`src/rtl/sel_encoder_pkg.sv`:
```
// Shared constants and state encoding for the select-code priority encoder.
package sel_encoder_pkg;

  localparam int unsigned SEL_ENC_N_REQ = 4;
  localparam int unsigned SEL_ENC_IDX_W = 2;

  typedef enum logic [0:0] {
    SEL_ENC_IDLE = 1'b0,
    SEL_ENC_EMIT = 1'b1
  } sel_enc_state_e;

endpackage

```
`src/rtl/msb_index.sv`:
```
// Combinational priority scan: index of the highest set mask bit, plus single/none flags.
module msb_index
  import sel_encoder_pkg::*;
#(
  parameter int unsigned N_REQ = SEL_ENC_N_REQ,
  parameter int unsigned IDX_W = SEL_ENC_IDX_W
) (
  input  logic [N_REQ-1:0] mask_i,
  output logic [IDX_W-1:0] idx_o,
  output logic             single_o,
  output logic             none_o
);

  // Ascending scan so the highest set bit is the last one written.
  always_comb begin
    idx_o = '0;
    for (int i = 0; i < N_REQ; i++) begin
      if (mask_i[i]) idx_o = IDX_W'(i);
    end
  end

  assign none_o   = (mask_i == '0);
  assign single_o = !none_o && ((mask_i & (mask_i - N_REQ'(1))) == '0);

endmodule

```
`src/rtl/sel_encoder.sv`:
```
// Sequential MSB-first priority encoder feeding the 2-bit select decoder.
// Optional macro SEL_ENC_XCHECK_EN drops request vectors carrying X/Z bits (simulation only).
module sel_encoder
  import sel_encoder_pkg::*;
#(
  parameter int unsigned N_REQ = SEL_ENC_N_REQ,
  parameter int unsigned IDX_W = SEL_ENC_IDX_W
) (
  input  logic             clk,
  input  logic             rst,
  input  logic             req_valid,
  output logic             req_ready,
  input  logic [N_REQ-1:0] req_vec,
  output logic             out_valid,
  input  logic             out_ready,
  output logic [IDX_W-1:0] out_sel,
  output logic             out_last,
  output logic             busy,
  output logic             err
);

  sel_enc_state_e   state_q, state_d;
  logic [N_REQ-1:0] mask_q, mask_d;
  logic             out_valid_q, out_valid_d;
  logic [IDX_W-1:0] out_sel_q, out_sel_d;
  logic             out_last_q, out_last_d;
  logic             busy_q, busy_d;
  logic             err_q, err_d;

  logic [IDX_W-1:0] nx_idx;
  logic             nx_single;
  logic             nx_none;
  logic             vec_drop;

`ifdef SEL_ENC_XCHECK_EN
  assign vec_drop = (req_vec == '0) || ((^req_vec) === 1'bx);
`else
  assign vec_drop = (req_vec == '0);
`endif

  assign req_ready = (state_q == SEL_ENC_IDLE) && !rst;

  // Outputs are precomputed from the next mask so they are valid the cycle after the edge.
  msb_index #(
    .N_REQ (N_REQ),
    .IDX_W (IDX_W)
  ) u_msb_index (
    .mask_i   (mask_d),
    .idx_o    (nx_idx),
    .single_o (nx_single),
    .none_o   (nx_none)
  );

  always_ff @(posedge clk) begin
    if (rst) begin
      state_q     <= SEL_ENC_IDLE;
      mask_q      <= '0;
      out_valid_q <= 1'b0;
      out_sel_q   <= '0;
      out_last_q  <= 1'b0;
      busy_q      <= 1'b0;
      err_q       <= 1'b0;
    end else begin
      state_q     <= state_d;
      mask_q      <= mask_d;
      out_valid_q <= out_valid_d;
      out_sel_q   <= out_sel_d;
      out_last_q  <= out_last_d;
      busy_q      <= busy_d;
      err_q       <= err_d;
    end
  end

  always_comb begin
    state_d = state_q;
    mask_d  = mask_q;
    err_d   = 1'b0;

    case (state_q)
      SEL_ENC_IDLE: begin
        if (req_valid && req_ready) begin
          if (vec_drop) begin
            err_d = 1'b1;
          end else begin
            mask_d  = req_vec;
            state_d = SEL_ENC_EMIT;
          end
        end
      end
      SEL_ENC_EMIT: begin
        if (out_valid_q && out_ready) begin
          mask_d = mask_q & ~(N_REQ'(1) << out_sel_q);
          if (out_last_q) state_d = SEL_ENC_IDLE;
        end
      end
      default: state_d = SEL_ENC_IDLE;
    endcase

    out_valid_d = (state_d == SEL_ENC_EMIT) && !nx_none;
    out_sel_d   = nx_idx;
    out_last_d  = (state_d == SEL_ENC_EMIT) && nx_single;
    busy_d      = (state_d == SEL_ENC_EMIT);
  end

  assign out_valid = out_valid_q;
  assign out_sel   = out_sel_q;
  assign out_last  = out_last_q;
  assign busy      = busy_q;
  assign err       = err_q;

endmodule

```
`config.mk`:
```
export PLATFORM = asap7
export DESIGN_NAME = sel_encoder
export DESIGN_NICKNAME = d
export VERILOG_FILES = /design/src/rtl/sel_encoder_pkg.sv /design/src/rtl/msb_index.sv /design/src/rtl/sel_encoder.sv
export SDC_FILE = /design/constraint.sdc
export NUM_CORES = 1
export LEC_CHECK = 0
export ABC_AREA = 1
export BUFFER_PORTS_ARGS = -buffer_cell BUFx2_ASAP7_75t_R
export CORE_MARGIN = 0.5
export CORE_UTILIZATION = 50
export CORNER = TC
export CTS_BUF_LIST = BUFx4_ASAP7_75t_R
export CTS_CLUSTER_DIAMETER = 50
export DETAILED_ROUTE_END_ITERATION = 16
export PLACE_DENSITY = 0.73
export SYNTH_ARGS = -nofsm -noshare
export SYNTH_HDL_FRONTEND = slang
export SYNTH_SLANG_ARGS = --single-unit
```
`constraint.sdc`:
```
# times in ps, capacitances in fF
create_clock -name clk -period 560 [get_ports clk]
set_input_delay 112 -clock clk [delete_from_list [all_inputs] [get_ports clk]]
set_output_delay 112 -clock clk [all_outputs]
set_load 0.5 [all_outputs]
```
==> summary.txt, run 1 <==
Floorplanning
  – Die width: around 5.4 um
  – Ports: 15
  – Die Area: a little under 30 um2
  – Die boundary height: about 5.4 um
  – Initial Util: 51.64%
  – Core area: approximately 19 um2
  – Std cell rows: 16

Final layout
  – Layout cell share with drive strength beyond 1: between 30% and 40%
  – Nets@finish: 100
  – Area Overhead vs Synth: 18.31%
  – Final Util: 61.09%
  – Commonest non-fill, non-tap cell in the layout: BUFx2
  – Most frequent cells in the layout: 14 x BUFx2, 13 x OAI21x1, 13 x NOR2x1
  – Ant. Diodes: 0
  – Fin area: 11.40 um2

Power
  – Clk pwr share: ~28%
  – Flop pwr share: a little over two fifths
  – Total power: 62.57 uW
  – Cell-internal power: approximately 42 uW
  – Pleak: approximately 0.0087 uW
  – Sw power: around 21 uW
  – P per Cell Area: roughly 5500 nW/um2
  – Peak supply drop: approximately 0.0012 V
  – Combinational share of power: 28.4%
  – Sw frac: ~33%

Clock network
  – Setup Fix Bufs, Post-CTS: 0
  – Hold-fix buffers, CTS: 0
  – CTS resizes: 0
  – CTS sink count: 10
  – Num CTS Buffers: 3
  – CTS tree: built
  – Clock transition at path regs: about 17 ps
  – Clock Latency Late Sink: roughly 48 ps
  – H-tree levels: 1
  – Maximum clock insertion buffer count: 2
  – Clock tree root buffer cell: BUFx4

Timing
  – Slew Limit Fails: 0
  – Final worst path period share: between 50 and 60%
  – Tmin final: 328.2 ps
  – Clk_skew: between 2 and 2.5 ps
  – Fin Setup TNS: 0 ps
  – RSZ-0062 raised after global routing: no
  – Worst relative slew slack: a little under three fifths
  – Slew @ Worst Pin: 139.3 ps
  – Fmax: a little over 3 GHz
  – Final setup violating endpoints: 0
  – Final count of hold timing violations: 0

Worst setup path
  – FF-to-FF Start: busy
  – CP cell instances: INVx11 -> NOR2x1 -> BUFx2
  – FF-to-FF setup slack: 285 ps
  – Crit end category: output pin
  – CP peak stage delay: 112 ps
  – CP Launch Type: flip-flop
  – CP Max Fanout: 8
  – Worst path slowest cell: DFFHQNx1
  – R2R depth: 6
  – Critical path data arrival time: between 200 and 250 ps
  – RR Endpoint: out_last
  – Worst Path Required: about 450 ps
  – Worst Path Class, Setup: flip-flop to output pin

Placed design
  – Placed instance area: 11.04 um2
  – Input/output buffers: 14
  – Placed wire-length estimate: between 100 and 150 um
  – Final GP Congestion: between 0.4 and 0.5

Route
  – Wire per inst: 1.081 um
  – DRC violations left: 0
  – Final wirelength: roughly 130 um
  – Vias: around 600
  – DR iter-0 viols: 2
  – Pre-antenna DRT Iters: 2
  – Post-route ant nets: 0
  – Number of vias per cell: 4.959

Global routing
  – Global-route wire length before repair: between 200 and 250 um
  – All-layer global routing usage: between 7 and 8%
  – Largest net degree at the start of global routing: 9
  – Vias in the first global route: approximately 610
  – GRT overflow: 0

Logic synthesis
  – Unique cell type count in the Yosys netlist: 18
  – Post-synthesis instance total: 76
  – Top FF cell, synth: DFFHQNx1
  – Yosys reg bits: 10
  – Mapped Nets: 84
  – Post-Syn Area: between 9 and 10 um2
  – Synth warnings: 1
  – Post-Syn Area per Cell: about 0.13 um2
  – Post-synth ARST share: 0%
  – Sequential-to-total area share from yosys stat: between 30% and 40%

Hold path
  – Min-delay src: mask_q[2]
  – Hold/Removal Path Class: flip-flop to flip-flop
  – Cells on Worst Hold Path: 3
  – Hold Path End: mask_q[2]

Run
  – Max-Cap Viols: 0

Status
  – Status: finished, final reports clean
## through the flow
step,hold slack [ps],std cells,setup slack (ps)
finish,74.73,123,231.8
CTS,74.90,123,230.6
detailed placement,74.83,119,247.6
global route,79.28,123,225.9
global placement,74.83,119,250.6
floorplan,70.41,76,286.2
## cells in the mapped netlist (2+ instances only)
cell       n  share of area, %
BUFx6f     2               3.0
OR2x2      2               1.8
INVx2      3               1.8
OA21x2     2               2.1
DFFHQNx1  10                30
INVx1      9               4.1
AND2x2     2               1.8
OAI21x1   13                16
NOR2x1    13                12
AOI21x1    5               6.1
NAND2x1    8               7.3
## metal layers
metal  track usage (%)  wire [um]  share of wire [%]
M6                   0          0                  0
M4               2.896         13                9.8
M7                   0          0                  0
M5               3.476          6                4.5
M2               15.04         49                 37
M3               13.06         64                 48
## cells by family after synthesis
logic type / after synthesis / share of synthesized area, %
DFF: 10 / 30.26
buffers and inverters: 17 / 14.52
and+or+nand+nor: 28 / 30.26
AOI/OAI and AO/OA: 21 / 24.96
## area by class of cell
type	count	area [um2]
clock buffer	3	0.3062
timing repair buffer	14	1.021
fill	116	7.261
tap	32	0.9331
clock inverter	1	0.05832
sequential	10	2.916
inverter	14	0.8456
multi-input combinational	49	5.322
## power groups by stage
stage / clock (uW) / sequential, uW / combinational, uW
floorplan: 0 / 26.8 / 16.2
global placement: 0 / 27.6 / 17.9
detailed placement: 0 / 27.7 / 17.9
CTS: 18.2 / 27.0 / 18.0
global route: 18.9 / 27.1 / 19.0
finish: 17.9 / 26.9 / 17.8
## worst max-delay path, delay by kind of cell, from the launching register on
family / cells / cell delay (ps)
buffers and inverters: 2 / 42
flip-flops: 1 / 112
AND/OR/NAND/NOR: 1 / 13
## flip-flops by register name, indices dropped and copies added (netlist names)
signal and flops:
err 1, mask_q 4, out_valid 1, out_last 1, busy 1, out_sel 2
## how the worst max path moves through the flow
stage | depth (start not counted) | endpoint | start | slack (ps)
after detailed placement | 8 | out_last | rst | 248
after CTS | 3 | req_ready | busy | 231
after global routing | 3 | req_ready | busy | 226
after global placement | 8 | out_last | rst | 251
after floorplan | 8 | out_last | rst | 286
final | 3 | req_ready | busy | 232
Power figures use the tool's default switching activity.
==> run 2: changes to the inputs <==
==> constraint.sdc (replaced) <==
# times in ps, capacitances in fF
create_clock -name clk -period 330 [get_ports clk]
set_input_delay 66 -clock clk [delete_from_list [all_inputs] [get_ports clk]]
set_output_delay 66 -clock clk [all_outputs]
set_load 0.5 [all_outputs]
==> summary.txt, run 2 (same netlist as run 1, synthesis figures left out) <==
Route
  – Vias: 613
  – Post-route ant nets: 0
  – DRC violations left: 0
  – Pre-antenna DRT Iters: 2
  – DR iter-0 viols: 5
  – Number of vias per cell: slightly below 5
  – Wire per inst: about 1.1 um
  – Final wirelength: 141 um

Worst setup path
  – Critical path data arrival time: between 150 and 200 ps
  – Worst Path Required: ~260 ps
  – Worst Path Class, Setup: flip-flop to output pin
  – CP Launch Type: flip-flop
  – CP Max Fanout: 8
  – Crit end category: output pin

Timing
  – Slew @ Worst Pin: ~100 ps
  – Slew Limit Fails: 0
  – Final count of hold timing violations: 0
  – RSZ-0062 raised after global routing: no
  – Tmin final: 262.4 ps
  – Worst relative slew slack: roughly 69%
  – Final worst setup slack: ~68 ps
  – Fmax: between 3 and 4 GHz
  – Clk_skew: 1.658 ps
  – Fin Setup TNS: 0 ps
  – Final worst path period share: around four fifths
  – Final setup violating endpoints: 0

Placed design
  – Dpl cells: between 100 and 150
  – Placed instance area: between 10 and 15 um2
  – Input/output buffers: 14
  – Placed wire-length estimate: between 100 and 150 um
  – Placement Setup Slack: ~70 ps
  – Final GP Congestion: 0.4773

Floorplanning
  – Std cell rows: 16
  – Initial Util: 51.64%
  – Die Area: roughly 29 um2
  – Die width: between 5 and 6 um
  – Ports: 15
  – Die boundary height: 5.390 um
  – Core area: between 15 and 20 um2

Final layout
  – Most frequent cells in the layout: 14 x BUFx2, 13 x OAI21x1, 13 x NOR2x1
  – Ant. Diodes: 0
  – Final Util: 61.56%
  – Max reg flops: 4
  – Nets@finish: between 100 and 150
  – Fin area: ~11 um2
  – Layout cell share with drive strength beyond 1: between 30% and 40%
  – Post-route non-filler standard cell count: around 120
  – Commonest non-fill, non-tap cell in the layout: BUFx2
  – Fillcell total: between 100 and 150
  – Biggest register: mask_q
  – Area Overhead vs Synth: 19.22%

Clock network
  – Clock tree root buffer cell: BUFx4
  – Setup Fix Bufs, Post-CTS: 0
  – Clock Latency Late Sink: about 48 ps
  – CTS resizes: 0
  – Num CTS Buffers: 3
  – H-tree levels: 1
  – Clock transition at path regs: between 15 and 20 ps
  – CTS tree: built
  – Maximum clock insertion buffer count: 2
  – CTS sink count: 10
  – Hold-fix buffers, CTS: 0

Power
  – Pleak: 0.008880 uW
  – P per Cell Area: about 9300 nW/um2
  – Peak supply drop: between 0.002 and 0.0025 V

Hold path
  – Hold/Removal Path Class: input pin to flip-flop

Status
  – Status: finished, final reports clean

Run
  – Max-Cap Viols: 0

Global routing
  – Largest net degree at the start of global routing: 9
  – Global-route wire length before repair: approximately 250 um
  – GRT overflow: 0
  – Vias in the first global route: 618
  – All-layer global routing usage: 7.323%
-- run 2: changes by cell type in the layout (fill, tap and decap cells not counted), sizes merged --
cell / before / now
BUF: 17 / 18
-- run 2: report_power, final --
group | switching (uW) | total [uW] | internal [uW]
Sequential | 4.07 | 45.2 | 41.2
Clock | 13.4 | 30.4 | 17.1
Combinational | 18.3 | 31.0 | 12.6
-- run 2: per-stage QoR --
stage / total power, uW / hold slack (ps)
2_1_floorplan: 72.96 / 70.41
4_1_cts: 107.3 / 50.69
6_report: 106.7 / 50.59
3_3_place_gp: 77.29 / 74.68
5_1_grt: 110.4 / 51.44
3_5_place_dp: 77.54 / 74.22
-- run 2: critical path, cell delays in order, from the launching register on --
cell	delay [ps]
DFFHQNx1	89
INVx11	24
NOR2x1	13
BUFx2	21
-- run 2: cell type report --
cell class	count	area [um2]	share of cell area, %
Clock buffer	3	0.3062	2.665
Clock inverter	1	0.05832	0.5076
Inverter	14	0.8456	7.360
Multi-Input combinational cell	49	5.322	46.32
Sequential cell	10	2.916	25.38
Tap cell	32	0.9331	8.122
Timing Repair Buffer	15	1.108	9.645
-- run 2: metal layers --
metal / share of wire, % / wire, um / GRT usage, % / vias up
M7: 0 / 0 / 0 / -
M4: 7.1 / 10 / 2.896 / 12
M3: 46 / 65 / 13.18 / 28
M6: 0 / 0 / 0 / 0
M1: - / - / - / 263
M5: 5.7 / 8 / 4.897 / 0
M2: 40 / 56 / 15.18 / 310
-- run 2: path summary, 6_finish.rpt --
path	start	endpoint	slack, ps	cells past startpoint
max	busy	req_ready	68	3
min	rst	mask_q[0]	51	2
max reg2reg	busy	out_last	78	7
min reg2reg	mask_q[2]	mask_q[2]	74	3
